File: config.mk
export PLATFORM = ihp-sg13g2
export DESIGN_NAME = axi_lite_master_port
export DESIGN_NICKNAME = d
export VERILOG_FILES = /design/src/rtl/axi_lite_master_port.sv
export SDC_FILE = /design/constraint.sdc
export NUM_CORES = 1
export LEC_CHECK = 0
export BUFFER_PORTS_ARGS = -buffer_cell sg13g2_buf_2
export CAP_MARGIN = 25
export CORE_MARGIN = 20
export CORE_UTILIZATION = 25
export CTS_BUF_LIST = sg13g2_buf_8
export CTS_CLUSTER_SIZE = 8
export DETAILED_ROUTE_END_ITERATION = 6
export PLACE_DENSITY = 0.45
export SLEW_MARGIN = 20
export SYNTH_ARGS = -nofsm -noshare
export SYNTH_HDL_FRONTEND = slang
export SYNTH_SLANG_ARGS = --single-unit
File: constraint.sdc
create_clock -name CLK -period 2.7 [get_ports CLK]
set_clock_uncertainty 0.05 [all_clocks]
set_input_delay 0.135 -clock CLK [delete_from_list [all_inputs] [get_ports CLK]]
set_output_delay 0.135 -clock CLK [all_outputs]
set_load 0.005 [all_outputs]
File: src/rtl/axi_lite_master_port.sv
// axi_lite_master_port: single-outstanding CPU load/store to AXI4-Lite initiator.
// Define AXI_MASTER_TIMEOUT_EN to build the TIMEOUT_CYCLES watchdog.
module axi_lite_master_port #(
    parameter int ADDR_WIDTH     = 32,
    parameter int DATA_WIDTH     = 32,
    parameter int TIMEOUT_CYCLES = 256
) (
    input  logic                    CLK,
    input  logic                    RST,
    input  logic                    req_valid,
    output logic                    req_ready,
    input  logic                    req_we,
    input  logic [ADDR_WIDTH-1:0]   req_addr,
    input  logic [DATA_WIDTH-1:0]   req_wdata,
    input  logic [DATA_WIDTH/8-1:0] req_wstrb,
    output logic                    resp_valid,
    output logic [DATA_WIDTH-1:0]   resp_rdata,
    output logic                    resp_err,
    output logic                    M_AXI_AWVALID,
    input  logic                    M_AXI_AWREADY,
    output logic [ADDR_WIDTH-1:0]   M_AXI_AWADDR,
    output logic [2:0]              M_AXI_AWPROT,
    output logic                    M_AXI_WVALID,
    input  logic                    M_AXI_WREADY,
    output logic [DATA_WIDTH-1:0]   M_AXI_WDATA,
    output logic [DATA_WIDTH/8-1:0] M_AXI_WSTRB,
    input  logic                    M_AXI_BVALID,
    output logic                    M_AXI_BREADY,
    input  logic [1:0]              M_AXI_BRESP,
    output logic                    M_AXI_ARVALID,
    input  logic                    M_AXI_ARREADY,
    output logic [ADDR_WIDTH-1:0]   M_AXI_ARADDR,
    output logic [2:0]              M_AXI_ARPROT,
    input  logic                    M_AXI_RVALID,
    output logic                    M_AXI_RREADY,
    input  logic [DATA_WIDTH-1:0]   M_AXI_RDATA,
    input  logic [1:0]              M_AXI_RRESP
);
    typedef enum logic [2:0] {IDLE, RD_ADDR, RD_DATA, WR_REQ, WR_RESP, DONE} state_t;
    state_t state, state_d;
    logic [ADDR_WIDTH-1:0]   addr_q;
    logic [DATA_WIDTH-1:0]   wdata_q;
    logic [DATA_WIDTH/8-1:0] wstrb_q;
    logic aw_done, w_done, timeout, unused_resp_lsb;
    assign unused_resp_lsb = M_AXI_RRESP[0] ^ M_AXI_BRESP[0];
    assign req_ready     = state == IDLE && !RST;
    assign resp_valid    = state == DONE;
    assign M_AXI_ARVALID = state == RD_ADDR;
    assign M_AXI_RREADY  = state == RD_DATA;
    assign M_AXI_AWVALID = state == WR_REQ && !aw_done;
    assign M_AXI_WVALID  = state == WR_REQ && !w_done;
    assign M_AXI_BREADY  = state == WR_RESP;
    assign M_AXI_ARADDR  = addr_q;
    assign M_AXI_AWADDR  = addr_q;
    assign M_AXI_WDATA   = wdata_q;
    assign M_AXI_WSTRB   = wstrb_q;
    assign M_AXI_AWPROT  = 3'b000;
    assign M_AXI_ARPROT  = 3'b000;
    always_comb begin
        state_d = state;
        case (state)
            IDLE:    state_d = req_valid ? (req_we ? WR_REQ : RD_ADDR) : IDLE;
            RD_ADDR: state_d = M_AXI_ARREADY ? RD_DATA : RD_ADDR;
            RD_DATA: state_d = M_AXI_RVALID ? DONE : RD_DATA;
            WR_REQ:  state_d = ((aw_done || M_AXI_AWREADY) && (w_done || M_AXI_WREADY)) ? WR_RESP : WR_REQ;
            WR_RESP: state_d = M_AXI_BVALID ? DONE : WR_RESP;
            default: state_d = IDLE;
        endcase
        if (timeout) state_d = DONE;
    end
    always_ff @(posedge CLK) begin
        if (RST) state <= IDLE;
        else     state <= state_d;
    end
    // aw_done/w_done mark per-channel handshakes so each VALID drops independently
    always_ff @(posedge CLK) begin
        if (RST) begin
            addr_q     <= '0;
            wdata_q    <= '0;
            wstrb_q    <= '0;
            aw_done    <= 1'b0;
            w_done     <= 1'b0;
            resp_rdata <= '0;
            resp_err   <= 1'b0;
        end else begin
            if (req_valid && req_ready) begin
                addr_q  <= req_addr;
                wdata_q <= req_wdata;
                wstrb_q <= req_wstrb;
            end
            aw_done <= state == WR_REQ && (aw_done || M_AXI_AWREADY);
            w_done  <= state == WR_REQ && (w_done || M_AXI_WREADY);
            if (timeout) begin
                resp_rdata <= '0;
                resp_err   <= 1'b1;
            end else if (state == RD_DATA && M_AXI_RVALID) begin
                resp_rdata <= M_AXI_RDATA;
                resp_err   <= M_AXI_RRESP[1];
            end else if (state == WR_RESP && M_AXI_BVALID) begin
                resp_rdata <= '0;
                resp_err   <= M_AXI_BRESP[1];
            end
        end
    end
`ifdef AXI_MASTER_TIMEOUT_EN
    localparam int CW = $clog2(TIMEOUT_CYCLES + 1);
    logic [CW-1:0] cnt;
    logic busy;
    assign busy    = state inside {RD_ADDR, RD_DATA, WR_REQ, WR_RESP};
    assign timeout = busy && cnt == CW'(TIMEOUT_CYCLES - 1);
    always_ff @(posedge CLK) begin
        cnt <= (RST || !busy) ? '0 : cnt + 1'b1;
    end
`else
    logic unused_timeout;
    assign timeout        = 1'b0;
    assign unused_timeout = ^TIMEOUT_CYCLES;
`endif
endmodule

* Word level (Yosys, flattened, before mapping)
Index checks and enable logic that the tools add are counted.
** Cells by class
- Reduce and logical (&&, ||, !) cells :: 16
- Equality and inequality tests :: 5
- Multiplexer cells :: 11
** Operators with widths (count)
- $mux W32 :: 2
- $pmux W3 S5 :: 1
- $logic_and A1 B1 Y1 :: 9
- $eq A3 B2 Y1 const B :: 2
- $eq A3 B3 Y1 const B :: 2
- $mux W2 :: 3
- $mux W3 :: 2
- $eq A3 B1 Y1 const B :: 1
- $logic_not A1 Y1 :: 3
- $logic_not A3 Y1 :: 1
- $mux W1 :: 3
- $logic_or A1 B1 Y1 :: 2
- $reduce_bool A2 Y1 :: 1
** Storage, ports and cells
- Output and inout bits :: 146
- Flip-flop bits (word level) :: 106
- Logic and storage cells :: 40
- Input port bits :: 113

* Depth between registers and ports, before layout
Gate-level depths: netlist of the first run.
- Depth after elaboration :: 4
- Mapped depth :: 7
- Mapped depth without buffers :: 4

* Least setup slack after synthesis of the first run
No wires, ideal clock.
- Path type :: reg-to-reg
- Start :: reg state[2]
- End :: reg addr_q[11], in the netlist M_AXI_ARADDR[11]
- Arrival time :: 0.849 ns
- Buffers on the path :: 3
- Setup slack :: 1.685 ns
- Library setup time :: 0.116 ns
- Stages on the path, launching flop included :: 8
- Required time :: 2.534 ns
- Clock period less this slack :: 1.015 ns
- Cells stage by stage :: dfrbpq_1 nor4_2 and2_1 buf_2 buf_8 buf_8 a22oi_1 inv_1
** On the way
- Cells in the longest elaborated chain, start to end :: 3
** Ends and longest elaborated chain
- start, declared :: line 40 : state_t state, state_d;
- start signal, assigned :: line 73 : else state <= state_d;
- $logic_not A3 Y1 :: line 46 : assign req_ready = state == IDLE && !RST;
- $logic_and A1 B1 Y1 :: line 46
- net req_ready :: line 11 : output logic req_ready,
- $logic_and A1 B1 Y1 :: line 86 : if (req_valid && req_ready) begin
- end signal, assigned :: line 87 : addr_q <= req_addr;
- end, declared :: line 41 : logic [ADDR_WIDTH-1:0] addr_q;
The timed path passes the listed nets, and every way through them passes these cells.
A chain may end at the register's enable or synchronous reset.

* Final worst setup path of the first run
- Start :: reg state[0]
- End :: reg resp_rdata[0]
** On the way
- Cells in the longest elaborated chain, start to end :: 3
- Elaborated cells between the ends (all ways) :: 6
- Those cells by class :: eq/ne (2); mux (1); reduce/logical (3)
** Ends and longest elaborated chain
- $eq A3 B2 Y1 / $eq A3 B3 Y1 (equally long branches) :: line 96, 99
- $logic_and A1 B1 Y1, on equally long branches :: line 96, 99
- $mux W32 / $reduce_bool A2 Y1 (equally long branches)
- end signal, assigned :: line 94 : resp_rdata <= '0;
- end signal, assigned :: line 97 : resp_rdata <= M_AXI_RDATA;
- end signal, assigned :: line 100 : resp_rdata <= '0;
- end, declared :: line 17 : output logic [DATA_WIDTH-1:0] resp_rdata,
Parallel ways exist; a longest one is shown, timed or not.

==> PnR_summary.wiki, run 1 <==
{| class="wikitable"
! Metric !! Value
|-
| Critical path required time || 2.76 ns
|-
| Total power divided by cell area || 330 nW/µm²
|-
| Routability congestion estimate from global placement || 0.567
|-
| Worst Path Buf+Inv || 3
|-
| Global Route Metal2 Usage || 15.2%
|-
| Longest Clk Path Bufs || 2
|-
| Root Driver || sg13g2_buf_8
|-
| Beginning of the worst register-to-register path || state[0]$_SDFF_PP0_
|-
| Synth Flop Type || sg13g2_dfrbpq_1
|-
| Area leader, netlist || sg13g2_dfrbpq_1
|-
| Type of the worst setup path || reg2reg
|-
| Pre-Repair DR Iteration Count || 4
|-
| # clock sinks || 106
|-
| Number of remaining DRC errors || 0
|-
| Number of max-fanout violations in the final report || 1
|-
| Area growth from synthesis to layout || 39.3%
|-
| First-pass GRT wire length || 31800 µm
|-
| Cells after DPL || 753
|-
| CTS tree || done
|-
| Grt ovf || 0
|-
| Placement Rows || 46
|-
| List of cells traversed by the critical path || nor2_1 > a22oi_1 > buf_1 > buf_2 > buf_1 > a22oi_1 > nor2_1
|-
| Top cells by area in the synthesized netlist || sg13g2_dfrbpq_1, sg13g2_a22oi_1, sg13g2_inv_1
|-
| Post-cts sizing count || 0
|-
| Final routed wire length divided by cell count || 27.8 µm
|-
| Worst setup margin || 1.12 ns
|-
| Critical Path AT || 1.64 ns
|-
| Drt via density || 4.94
|-
| Kind of start point of the critical path || flip-flop
|-
| Flop pwr share || 64.6%
|-
| Vertical die dimension || 219 µm
|-
| Post-Route Setup TNS || 0 ns
|-
| Post-synthesis average cell area || 18.9 µm²
|-
| Worst Min Path Start || req_wdata[7]
|-
| Effective utilization at floorplan || 25.7%
|-
| Failing checks || fanout limit
|-
| Hold-fix buffers at CTS || 0
|-
| I/O Pins || 259
|-
| Net count of the finished layout || 886
|-
| Power dissipated by switching net loads || 678 µW
|-
| Setup repair after global routing missed its margin || false
|-
| Post-Route WL || 21600 µm
|-
| Initial antenna violation count || 0
|-
| Remaining number of nets flagged by the antenna check after routing || 0
|-
| Width of the die || 219 µm
|-
| GR peak layer || Metal2
|-
| Internal Dissipation || 2.99 mW
|-
| Hold-critical path endpoint || M_AXI_WDATA[7]$_SDFFE_PP0P_
|-
| Total global routing track utilization || 6.06%
|-
| Core Area || 31000 µm²
|-
| Critical path capture point type || flip-flop
|-
| Achievable Freq || 632 MHz
|-
| Vias in the first global route || 4203
|-
| Worst-case register-to-register setup slack || 1.12 ns
|-
| Max-Cap Viols || 0
|-
| Clock-pin slew on the worst setup and hold paths || 0.03 ns
|-
| Count of input and output buffers || 250
|-
| Number of cells on the worst hold path || 3
|-
| Count of non-filler cells in the finished layout || 777
|-
| Overall power || 3.67 mW
|-
| Sequential-to-total area share from yosys stat || 65.0%
|-
| Final Cycle Share || 58.6%
|-
| Antenna fix cells || 0
|-
| Final number of hold-violating endpoints || 0
|-
| Part of the power in the clock network || 23.2%
|-
| Slowest cell on the critical path || sg13g2_a22oi_1
|-
| Fraction of final layout cells with drive strength greater than 1 || 34.9%
|-
| Area of the die || 47800 µm²
|-
| Number of library cell types mapped by synthesis || 23
|-
| Setup violators final || 0
|-
| Number of pins with negative max-slew slack in the final report || 0
|-
| Worst IR drop on VDD || 4.98 mV
|-
| Hold crit path type || in2reg
|-
| Largest stage delay on the critical path || 0.30 ns
|-
| Number of buffers inserted to repair setup after CTS || 0
|-
| Worst reg2reg path depth || 7
|-
| Final min period || 1.58 ns
|-
| Flop and latch count out of synthesis || 106
|-
| Pin count of the biggest net entering global routing || 17
|-
| Net switching fraction of the power || 18.5%
|-
| Result of the run || finished, violations left
|-
| Worst Path Max Fanout || 8
|-
| Synth cell count leaders || sg13g2_dfrbpq_1, sg13g2_a22oi_1, sg13g2_inv_1, sg13g2_buf_1, sg13g2_nor2_1
|-
| CTS Buf Count || 17
|-
| Worst Hold Margin || 0.0390 ns
|-
| Dominant cell by count in the synthesized netlist || sg13g2_dfrbpq_1
|-
| GR Util Metal3 || 9.68%
|-
| Fill cell total of the finished layout || 2070
|-
| Mapped Area || 7990 µm²
|-
| Insertion delay of the later-clocked pin in the worst-skew pair || 0.23 ns
|-
| Share of power burned in combinational logic || 12.2%
|-
| Pin slew with the least headroom to its limit || 0.348 ns
|-
| Cells after Synth || 422
|-
| Tap cell count || 0
|-
| Placement Setup Slack || 1.12 ns
|-
| Share of Yosys cell area claimed by the top area cell type || 65.0%
|-
| Total via count after detailed routing || 3837
|-
| Top delay family on crit path || buffers and inverters
|-
| Detailed placement HPWL || 18000 µm
|-
| Detailed Route Iter0 Violations || 131
|-
| Synth warn || 1
|-
| Endpoint of the most critical register-to-register path || resp_rdata[0]$_SDFFE_PP0P_
|-
| Metal4 Resource Use GR || 0%
|-
| Worst rel slew slack || 86.1%
|-
| Leakage || 1290 nW
|-
| CTS HTree Levels || 4
|}
==> placed cells by master, fill, tap and decap left out, drive strengths merged, types with 3 or more instances in the layout <==
| master | instances |
|---|---|
| a21oi | 6 |
| a22oi | 102 |
| and2 | 5 |
| buf | 305 |
| dfrbpq | 106 |
| inv | 77 |
| nor2 | 40 |
| nor2b | 3 |
| nor3 | 9 |
| or2 | 3 |
| tiehi | 106 |
| tielo | 6 |
==> logic make-up after synthesis <==
logic type / count (synthesis) / share of synthesized area, %
other cells: 2 / 0.182
simple gates: 66 / 6.84
flops: 106 / 65.0
compound gates: 110 / 14.9
buf+inv: 138 / 13.0
==> worst reg2reg max path: cells and delay by family (launching register included) <==
| family | cells | stage delay [ns] |
|---|---|---|
| and+or+nand+nor | 2 | 0.17 |
| AOI/OAI and AO/OA | 2 | 0.40 |
| DFF | 1 | 0.26 |
| buffers and inverters | 3 | 0.58 |
==> flip-flops by register name, summed over array words and instances, names as in the netlist <==
register / flops
M_AXI_ARADDR: 32
M_AXI_WDATA: 32
M_AXI_WSTRB: 4
aw_done: 1
resp_err: 1
resp_rdata: 32
state: 3
w_done: 1
==> routing by layer <==
metal	part of all wire, %	routed length [µm]
Metal5	0	0
Metal4	0.64	139
Metal3	45	9710
Metal2	54	11800
==> area by class of cell <==
type | instances | area, µm² | share of cell area, %
Timing Repair Buffer | 289 | 2560 | 23.0
Inverter | 71 | 386 | 3.47
Multi-Input combinational cell | 176 | 1740 | 15.6
Sequential cell | 106 | 5190 | 46.7
Clock inverter | 6 | 32.7 | 0.293
Tie cell | 112 | 813 | 7.30
Clock buffer | 17 | 401 | 3.60
==> worst max path at each step <==
stage,cells past startpoint,startpoint,endpoint,slack (ns)
after floorplan,7,state[2]$_SDFF_PP0_,M_AXI_ARADDR[11]$_SDFFE_PP0P_,1.69
after global placement,7,state[0]$_SDFF_PP0_,resp_rdata[1]$_SDFFE_PP0P_,1.12
after detailed placement,7,state[0]$_SDFF_PP0_,resp_rdata[0]$_SDFFE_PP0P_,1.12
after CTS,7,state[0]$_SDFF_PP0_,resp_rdata[0]$_SDFFE_PP0P_,1.11
after global routing,7,state[0]$_SDFF_PP0_,resp_rdata[0]$_SDFFE_PP0P_,0.95
final,7,state[0]$_SDFF_PP0_,resp_rdata[0]$_SDFFE_PP0P_,1.12
==> per-stage QoR <==
| step | util, % | area, µm² |
|---|---|---|
| floorplan | - | 8790 |
| detailed placement | 34.4 | 10700 |
| global placement | 34.4 | 10700 |
| global route | 35.8 | 11100 |
| CTS | 35.8 | 11100 |
| finish | 35.8 | 11100 |
==> power by group through the flow <==
stage / Sequential, mW / Combinational (mW) / Clock [mW]
after floorplan: 2.38 / 0.228 / 0
after global placement: 2.39 / 0.451 / 0
after detailed placement: 2.39 / 0.451 / 0
after CTS: 2.37 / 0.453 / 0.893
after global routing: 2.38 / 0.503 / 0.956
final: 2.37 / 0.448 / 0.852
(Power assumes the default switching activity.)
==> run 2: changes to the inputs <==
- ABC_AREA: not set -> 1
- PLACE_DENSITY: 0.45 -> 0.46
- clock period: 2.7 -> 1.34 ns (I/O delays scaled with it)
==> run 2 against run 1 <==
The run still ends with fanout limit unresolved. Sequential power increased by 100%. Global-route usage increased by 0.50 points. Flip-flop and latch count unchanged. Via count increased by 24%. Combinational power increased to 2.8 times the previous value. Wire length increased by 20%. Synthesized cell count increased by 27%. First-iteration DRC count increased by 8.4%. Clock-buffer cell count unchanged. Register-to-register slack got worse by 1.0 ns. Largest power group unchanged.
==> PnR_summary.wiki, run 2 <==
{| class="wikitable"
! Metric !! Value
|-
| Commonest non-fill, non-tap cells in the layout || sg13g2_buf_2, sg13g2_tiehi, sg13g2_dfrbpq_1
|-
| Achievable Freq || 803 MHz (+27%)
|-
| Cells after Synth || 534 (+27%)
|-
| Number of pins with negative max-slew slack in the final report || 0 (unchanged)
|-
| Number of remaining DRC errors || 0 (unchanged)
|-
| Post-synthesis average cell area || 16.5 µm² (-13%)
|-
| Initial antenna violation count || 0 (unchanged)
|-
| Kind of start point of the critical path || flip-flop
|-
| Failing checks || fanout limit
|-
| Synth Flop Type || sg13g2_dfrbpq_1
|-
| Critical path required time || 1.41 ns (-1.35 ns)
|-
| Insertion delay of the later-clocked pin in the worst-skew pair || 0.23 ns (about the same)
|-
| Setup repair after global routing missed its margin || false
|-
| CTS tree || done
|-
| Share of Yosys cell area claimed by the top area cell type || 58.9% (-6.1 points)
|-
| Final Cycle Share || 92.9% (+34 points)
|-
| Overall power || 7.75 mW (+110%)
|-
| Antenna fix cells || 0 (unchanged)
|-
| Post-Route Setup TNS || 0 ns (unchanged)
|-
| Effective utilization at floorplan || 26.0% (+0.23 points)
|-
| First-pass GRT wire length || 37800 µm (+19%)
|-
| Post-Route WL || 26000 µm (+20%)
|-
| Result of the run || finished, violations left
|-
| Top delay family on crit path || buffers and inverters
|-
| Tap cell count || 0 (unchanged)
|-
| Area growth from synthesis to layout || 57.7%
|-
| Synth warn || 1 (unchanged)
|-
| Max-Cap Viols || 0 (unchanged)
|-
| Fraction of final layout cells with drive strength greater than 1 || 31.1% (-3.8 points)
|-
| Worst Hold Margin || 0.0178 ns (-0.0211 ns)
|-
| Commonest non-fill, non-tap cell in the layout || sg13g2_buf_2
|-
| Drt via density || 4.72 (-4.5%)
|-
| Fill cell total of the finished layout || 2113 (+2.1%)
|-
| Total power divided by cell area || 557 nW/µm² (+69%)
|-
| Count of input and output buffers || 250 (unchanged)
|-
| List of cells traversed by the critical path || buf_1 > nand3_1 > buf_1 > nor3_1 > dlygate4sd3_1
|-
| Net count of the finished layout || 1117 (+26%)
|-
| Longest Clk Path Bufs || 2 (unchanged)
|-
| Final min period || 1.24 ns (-0.338 ns)
|-
| Leakage || 1350 nW (+4.9%)
|-
| CTS HTree Levels || 4 (unchanged)
|-
| Core Area || 34000 µm² (+9.4%)
|-
| Mapped Area || 8820 µm² (+10%)
|-
| Pre-Repair DR Iteration Count || 4 (unchanged)
|-
| I/O Pins || 259 (unchanged)
|-
| Detailed Route Iter0 Violations || 142 (+8.4%)
|-
| Grt ovf || 0 (unchanged)
|-
| Critical Path AT || 1.32 ns (-0.32 ns)
|-
| Area leader, netlist || sg13g2_dfrbpq_1
|-
| Flop and latch count out of synthesis || 106 (unchanged)
|-
| Dominant cell by count in the synthesized netlist || sg13g2_dfrbpq_1
|-
| Sequential-to-total area share from yosys stat || 58.9% (-6.1 points)
|-
| Type of the worst setup path || reg2reg
|-
| Final number of hold-violating endpoints || 0 (unchanged)
|-
| Width of the die || 228 µm (+4.1%)
|-
| Root Driver || sg13g2_buf_8
|-
| Clock-pin slew on the worst setup and hold paths || 0.03 ns (about the same)
|-
| Number of library cell types mapped by synthesis || 24 (+4.3%)
|-
| Remaining number of nets flagged by the antenna check after routing || 0 (unchanged)
|-
| Final routed wire length divided by cell count || 25.8 µm (-7.1%)
|-
| Top cells by area in the synthesized netlist || sg13g2_dfrbpq_1, sg13g2_a21oi_1, sg13g2_o21ai_1
|-
| Vertical die dimension || 228 µm (+4.1%)
|-
| Detailed placement HPWL || 20200 µm (+12%)
|-
| Hold crit path type || in2reg
|-
| Final core utilization || 40.9% (+5.1 points)
|-
| Pin count of the biggest net entering global routing || 17 (unchanged)
|-
| # clock sinks || 106 (unchanged)
|-
| Cell repeated most along the worst path || sg13g2_buf_1
|-
| Area of the die || 51900 µm² (+8.4%)
|-
| Routability congestion estimate from global placement || 0.576 (+1.5%)
|-
| Total via count after detailed routing || 4756 (+24%)
|-
| CTS Buf Count || 17 (unchanged)
|-
| Synth cell count leaders || sg13g2_dfrbpq_1, sg13g2_a21oi_1, sg13g2_inv_1, sg13g2_o21ai_1, sg13g2_buf_1
|-
| Critical path capture point type || flip-flop
|-
| Largest stage delay on the critical path || 0.38 ns (+0.08 ns)
|-
| Worst rel slew slack || 90.9% (+4.7 points)
|-
| Number of max-fanout violations in the final report || 1 (unchanged)
|-
| Worst IR drop on VDD || 5.65 mV (+14%)
|-
| Setup violators final || 0 (unchanged)
|-
| Worst Path Buf+Inv || 3 (unchanged)
|-
| Total global routing track utilization || 6.56% (+0.50 points)
|-
| Placement Rows || 48 (+4.3%)
|-
| Worst Path Max Fanout || 8 (unchanged)
|-
| Pin slew with the least headroom to its limit || 0.229 ns (-0.119 ns)
|-
| Slowest cell on the critical path || sg13g2_dlygate4sd3_1
|-
| Vias in the first global route || 5180 (+23%)
|}
## run 2: cell count changes after synthesis, sizes merged, moves of 2 or more
cell and change:
nor2b -2, a21oi +96, nand2 +38, o21ai +68, nand3 +37, nor2 -26, inv +4, and2 -4
a22oi -102, nor3 -3, buf +9, or2 -3
## run 2: layout make-up
cell class                 count  area, µm²  share of cell area (%)
multi-input combinational    275       2540                    18.3
timing repair buffer         417       4510                    32.4
tie                          112        813                    5.85
clock inverter                 6       32.7                   0.235
sequential                   106       5190                    37.4
clock buffer                  17        401                    2.88
inverter                      75        412                    2.96
## run 2: cells by family after synthesis
kind of cell,synth area share (%)
flip-flops,58.9
AND/OR/NAND/NOR,9.96
AO/OA/AOI/OAI,18.8
buffers and inverters,12.1
other,0.165
## run 2: timing repair
item                                   4_1_cts  5_1_grt
setup buffers                                0        2
hold buffers                               101        0
setup endpoints to repair                    0       12
endpoints found under the hold margin       99        0
resized for setup                            0        3
## run 2: final timing paths
| check | start | to | cells after the start | slack [ns] |
|---|---|---|---|---|
| max | state[1]$_SDFF_PP0_ | aw_done$_SDFF_PP0_ | 5 | 0.1 |
| min | req_wstrb[3] | M_AXI_WSTRB[3]$_SDFFE_PP0P_ | 3 | 0.02 |
| max reg2reg | state[1]$_SDFF_PP0_ | aw_done$_SDFF_PP0_ | 5 | 0.1 |
| min reg2reg | M_AXI_WDATA[8]$_SDFFE_PP0P_ | M_AXI_WDATA[8]$_SDFFE_PP0P_ | 2 | 0.24 |
## run 2: routing by layer
metal / global-route usage, % / part of all wire (%) / routed length (µm)
Metal5: 0 / 0.027 / 7
Metal4: 0 / 0.46 / 120
Metal3: 11.2 / 48 / 12500
Metal2: 15.5 / 52 / 13400
## run 2: worst register-to-register path: cells and delay by family, from the launching register on
kind / cells / stage delay [ns]
buffers and inverters: 3 / 0.63
flip-flops: 1 / 0.23
AND/OR/NAND/NOR: 2 / 0.21
## run 2: report_power, final
part | switching [mW] | total [mW] | internal, mW
combinational | 0.611 | 1.25 | 0.636
sequential | 0.111 | 4.75 | 4.64
clock | 0.810 | 1.75 | 0.940
total | 1.53 | 7.75 | 6.22
## run 2: metrics by stage
stage / cell area (µm²) / worst slack [ns] / std cells
after floorplan: 9610 / 0.405 / 644
after global placement: 11800 / 0.138 / 881
after detailed placement: 11800 / 0.0119 / 882
after CTS: 13900 / 0.00538 / 1006
after global routing: 13900 / 0.000369 / 1008
final: 13900 / 0.0952 / 1008
==> run 3: changes to the inputs <==
--- a/constraint.sdc
+++ b/constraint.sdc
@@ -4,2 +4,2 @@
 set_output_delay 0.067 -clock CLK [all_outputs]
-set_load 0.005 [all_outputs]
+set_load 0.05 [all_outputs]
==> run 3 against run 2 <==
The flow still finishes with violations (fanout limit). Setup slack improved by 0.0019 ns. Flip-flop and latch count unchanged. Global-route usage decreased by 0.064 points. Critical path type unchanged. Largest power group unchanged. Highest routed layer is now Metal4.
==> PnR_summary.wiki, run 3 (synthesis results as in run 2) <==
{| class="wikitable"
! Metric !! Value
|-
| Result of the run || finished, violations left
|-
| Failing checks || fanout limit
|-
| Drt via density || 4.69 (-0.50%)
|-
| Number of remaining DRC errors || 0 (unchanged)
|-
| Root Driver || sg13g2_buf_8
|-
| CTS tree || done
|-
| Placement Cell Area || 11700 µm² (-0.49%)
|-
| Grt ovf || 0 (unchanged)
|-
| Vias in the first global route || 5230 (+0.97%)
|-
| Area of the die || 51900 µm² (unchanged)
|-
| Worst rel slew slack || 91.6% (+0.75 points)
|-
| Commonest non-fill, non-tap cell in the layout || sg13g2_buf_2
|-
| Clock-pin slew on the worst setup and hold paths || 0.03 ns (about the same)
|-
| # clock sinks || 106 (unchanged)
|-
| Worst setup margin || 0.0970 ns (+0.00186 ns)
|-
| List of cells traversed by the critical path || inv_1 > buf_1 > nand3_1 > buf_4 > nor3_1 > dlygate4sd3_1
|-
| Slowest cell on the critical path || sg13g2_dlygate4sd3_1
|-
| Total via count after detailed routing || 4737 (-0.40%)
|-
| Worst IR drop on VDD || 7.78 mV (+38%)
|-
| Depth of the critical timing path with buffers and inverters included || 6 (+1)
|-
| Overall power || 8.35 mW (+7.8%)
|-
| Insertion delay of the later-clocked pin in the worst-skew pair || 0.23 ns (about the same)
|-
| Top delay family on crit path || buffers and inverters
|-
| Width of the die || 228 µm (unchanged)
|-
| Post-Route WL || 26000 µm (-0.16%)
|-
| Total power divided by cell area || 602 nW/µm² (+8.0%)
|-
| Pin count of the biggest net entering global routing || 17 (unchanged)
|-
| Pin slew with the least headroom to its limit || 0.211 ns (-0.0187 ns)
|-
| Tap cell count || 0 (unchanged)
|-
| Achievable Freq || 805 MHz (+0.15%)
|-
| Number of cells on the worst hold path || 3 (unchanged)
|-
| Final Cycle Share || 92.8% (-0.14 points)
|-
| Largest stage delay on the critical path || 0.38 ns (about the same)
|-
| Critical path capture point type || flip-flop
|-
| CTS HTree Levels || 4 (unchanged)
|-
| I/O Pins || 259 (unchanged)
|-
| Effective utilization at floorplan || 26.0% (unchanged)
|-
| Detailed placement HPWL || 20300 µm (+0.45%)
|-
| Longest Clk Path Bufs || 2 (unchanged)
|-
| Remaining number of nets flagged by the antenna check after routing || 0 (unchanged)
|-
| Critical Path AT || 1.31 ns (about the same)
|-
| Total global routing track utilization || 6.49% (-0.064 points)
|-
| Setup violators final || 0 (unchanged)
|-
| Routability congestion estimate from global placement || 0.575 (about the same)
|-
| Setup repair after global routing missed its margin || false
|-
| Detailed Route Iter0 Violations || 183 (+29%)
|-
| Max-Cap Viols || 0 (unchanged)
|-
| Commonest non-fill, non-tap cells in the layout || sg13g2_buf_2, sg13g2_dfrbpq_1, sg13g2_tiehi
|-
| Kind of start point of the critical path || flip-flop
|-
| Placement Setup Slack || 0.102 ns (+0.0904 ns)
|-
| Placement Rows || 48 (unchanged)
|-
| Vertical die dimension || 228 µm (unchanged)
|-
| Post-Route Setup TNS || 0 ns (unchanged)
|-
| Final min period || 1.24 ns (-0.00186 ns)
|-
| Net count of the finished layout || 1118 (+0.090%)
|-
| Number of pins with negative max-slew slack in the final report || 0 (unchanged)
|-
| Type of the worst setup path || reg2reg
|-
| Fraction of final layout cells with drive strength greater than 1 || 30.7% (-0.33 points)
|-
| Antenna fix cells || 0 (unchanged)
|-
| Hold crit path type || in2reg
|-
| Worst reg2reg path depth || 6 (+1)
|-
| Pre-Repair DR Iteration Count || 4 (unchanged)
|-
| Worst Path Max Fanout || 7 (-1)
|-
| Core Area || 34000 µm² (unchanged)
|-
| Initial antenna violation count || 0 (unchanged)
|-
| Critical path required time || 1.41 ns (about the same)
|-
| First-pass GRT wire length || 37500 µm (-0.86%)
|-
| Leakage || 1340 nW (-0.71%)
|-
| Cell area after layout || 13900 µm² (-0.21%)
|-
| CTS Buf Count || 17 (unchanged)
|-
| Number of max-fanout violations in the final report || 1 (unchanged)
|-
| Final routed wire length divided by cell count || 25.8 µm (-0.26%)
|-
| Final number of hold-violating endpoints || 0 (unchanged)
|-
| Count of input and output buffers || 250 (unchanged)
|-
| Worst Path Buf+Inv || 4 (+1)
|-
| Area growth from synthesis to layout || 57.4%
|}
-- run 3: changes by cell type in the layout (fill, tap and decap cells not counted), sizes merged --
cell / before / now
buf: 333 / 332
dlygate4sd3: 101 / 103
-- run 3: cell type report --
class,instances,area [µm²]
timing repair buffer,418,4490
sequential,106,5190
fill,2148,20100
clock inverter,6,32.7
multi-input combinational,275,2540
clock buffer,17,401
inverter,75,410
tie,112,813
-- run 3: final timing paths --
kind / slack, ns / from / to
setup / recovery: 0.1 / state[2]$_SDFF_PP0_ / aw_done$_SDFF_PP0_
hold / removal: 0.03 / req_wdata[16] / M_AXI_WDATA[16]$_SDFFE_PP0P_
setup reg to reg: 0.1 / state[2]$_SDFF_PP0_ / aw_done$_SDFF_PP0_
hold reg to reg: 0.24 / M_AXI_WDATA[10]$_SDFFE_PP0P_ / M_AXI_WDATA[10]$_SDFFE_PP0P_
-- run 3: power by group --
| part | total, mW | switching (mW) | internal (mW) |
|---|---|---|---|
| logic | 1.86 | 1.22 | 0.639 |
| clock network | 1.74 | 0.800 | 0.939 |
| registers | 4.75 | 0.111 | 4.64 |
-- run 3: through the flow --
| step | util, % | cells | hold slack, ns |
|---|---|---|---|
| after floorplan | - | 644 | 0.129 |
| after global placement | 34.6 | 882 | 0.199 |
| after detailed placement | 34.6 | 882 | 0.199 |
| after CTS | 40.7 | 1007 | 0.00401 |
| after global routing | 40.8 | 1009 | 0.0109 |
| final | 40.8 | 1009 | 0.0255 |
-- run 3: layer usage --
metal   wire length (µm)  global-route usage (%)  vias up
Metal5                 0                       0        -
Metal4                79                       0        0
Metal3             12500                    11.2       17
Metal2             13400                    15.2     2093
Metal1                 -                       -     2627
-- run 3: repair_timing --
action	in CTS	in global routing
gates resized for setup	0	1
setup endpoints to repair	0	13
hold buffers	102	1
hold endpoints to repair	100	1
setup buffers	0	1
-- run 3: worst reg2reg max path: stages (launching register included) --
cell and delay [ns]:
sg13g2_dfrbpq_1 0.25, sg13g2_inv_1 0.07, sg13g2_buf_1 0.11, sg13g2_nand3_1 0.09, sg13g2_buf_4 0.11, sg13g2_nor3_1 0.08, sg13g2_dlygate4sd3_1 0.38
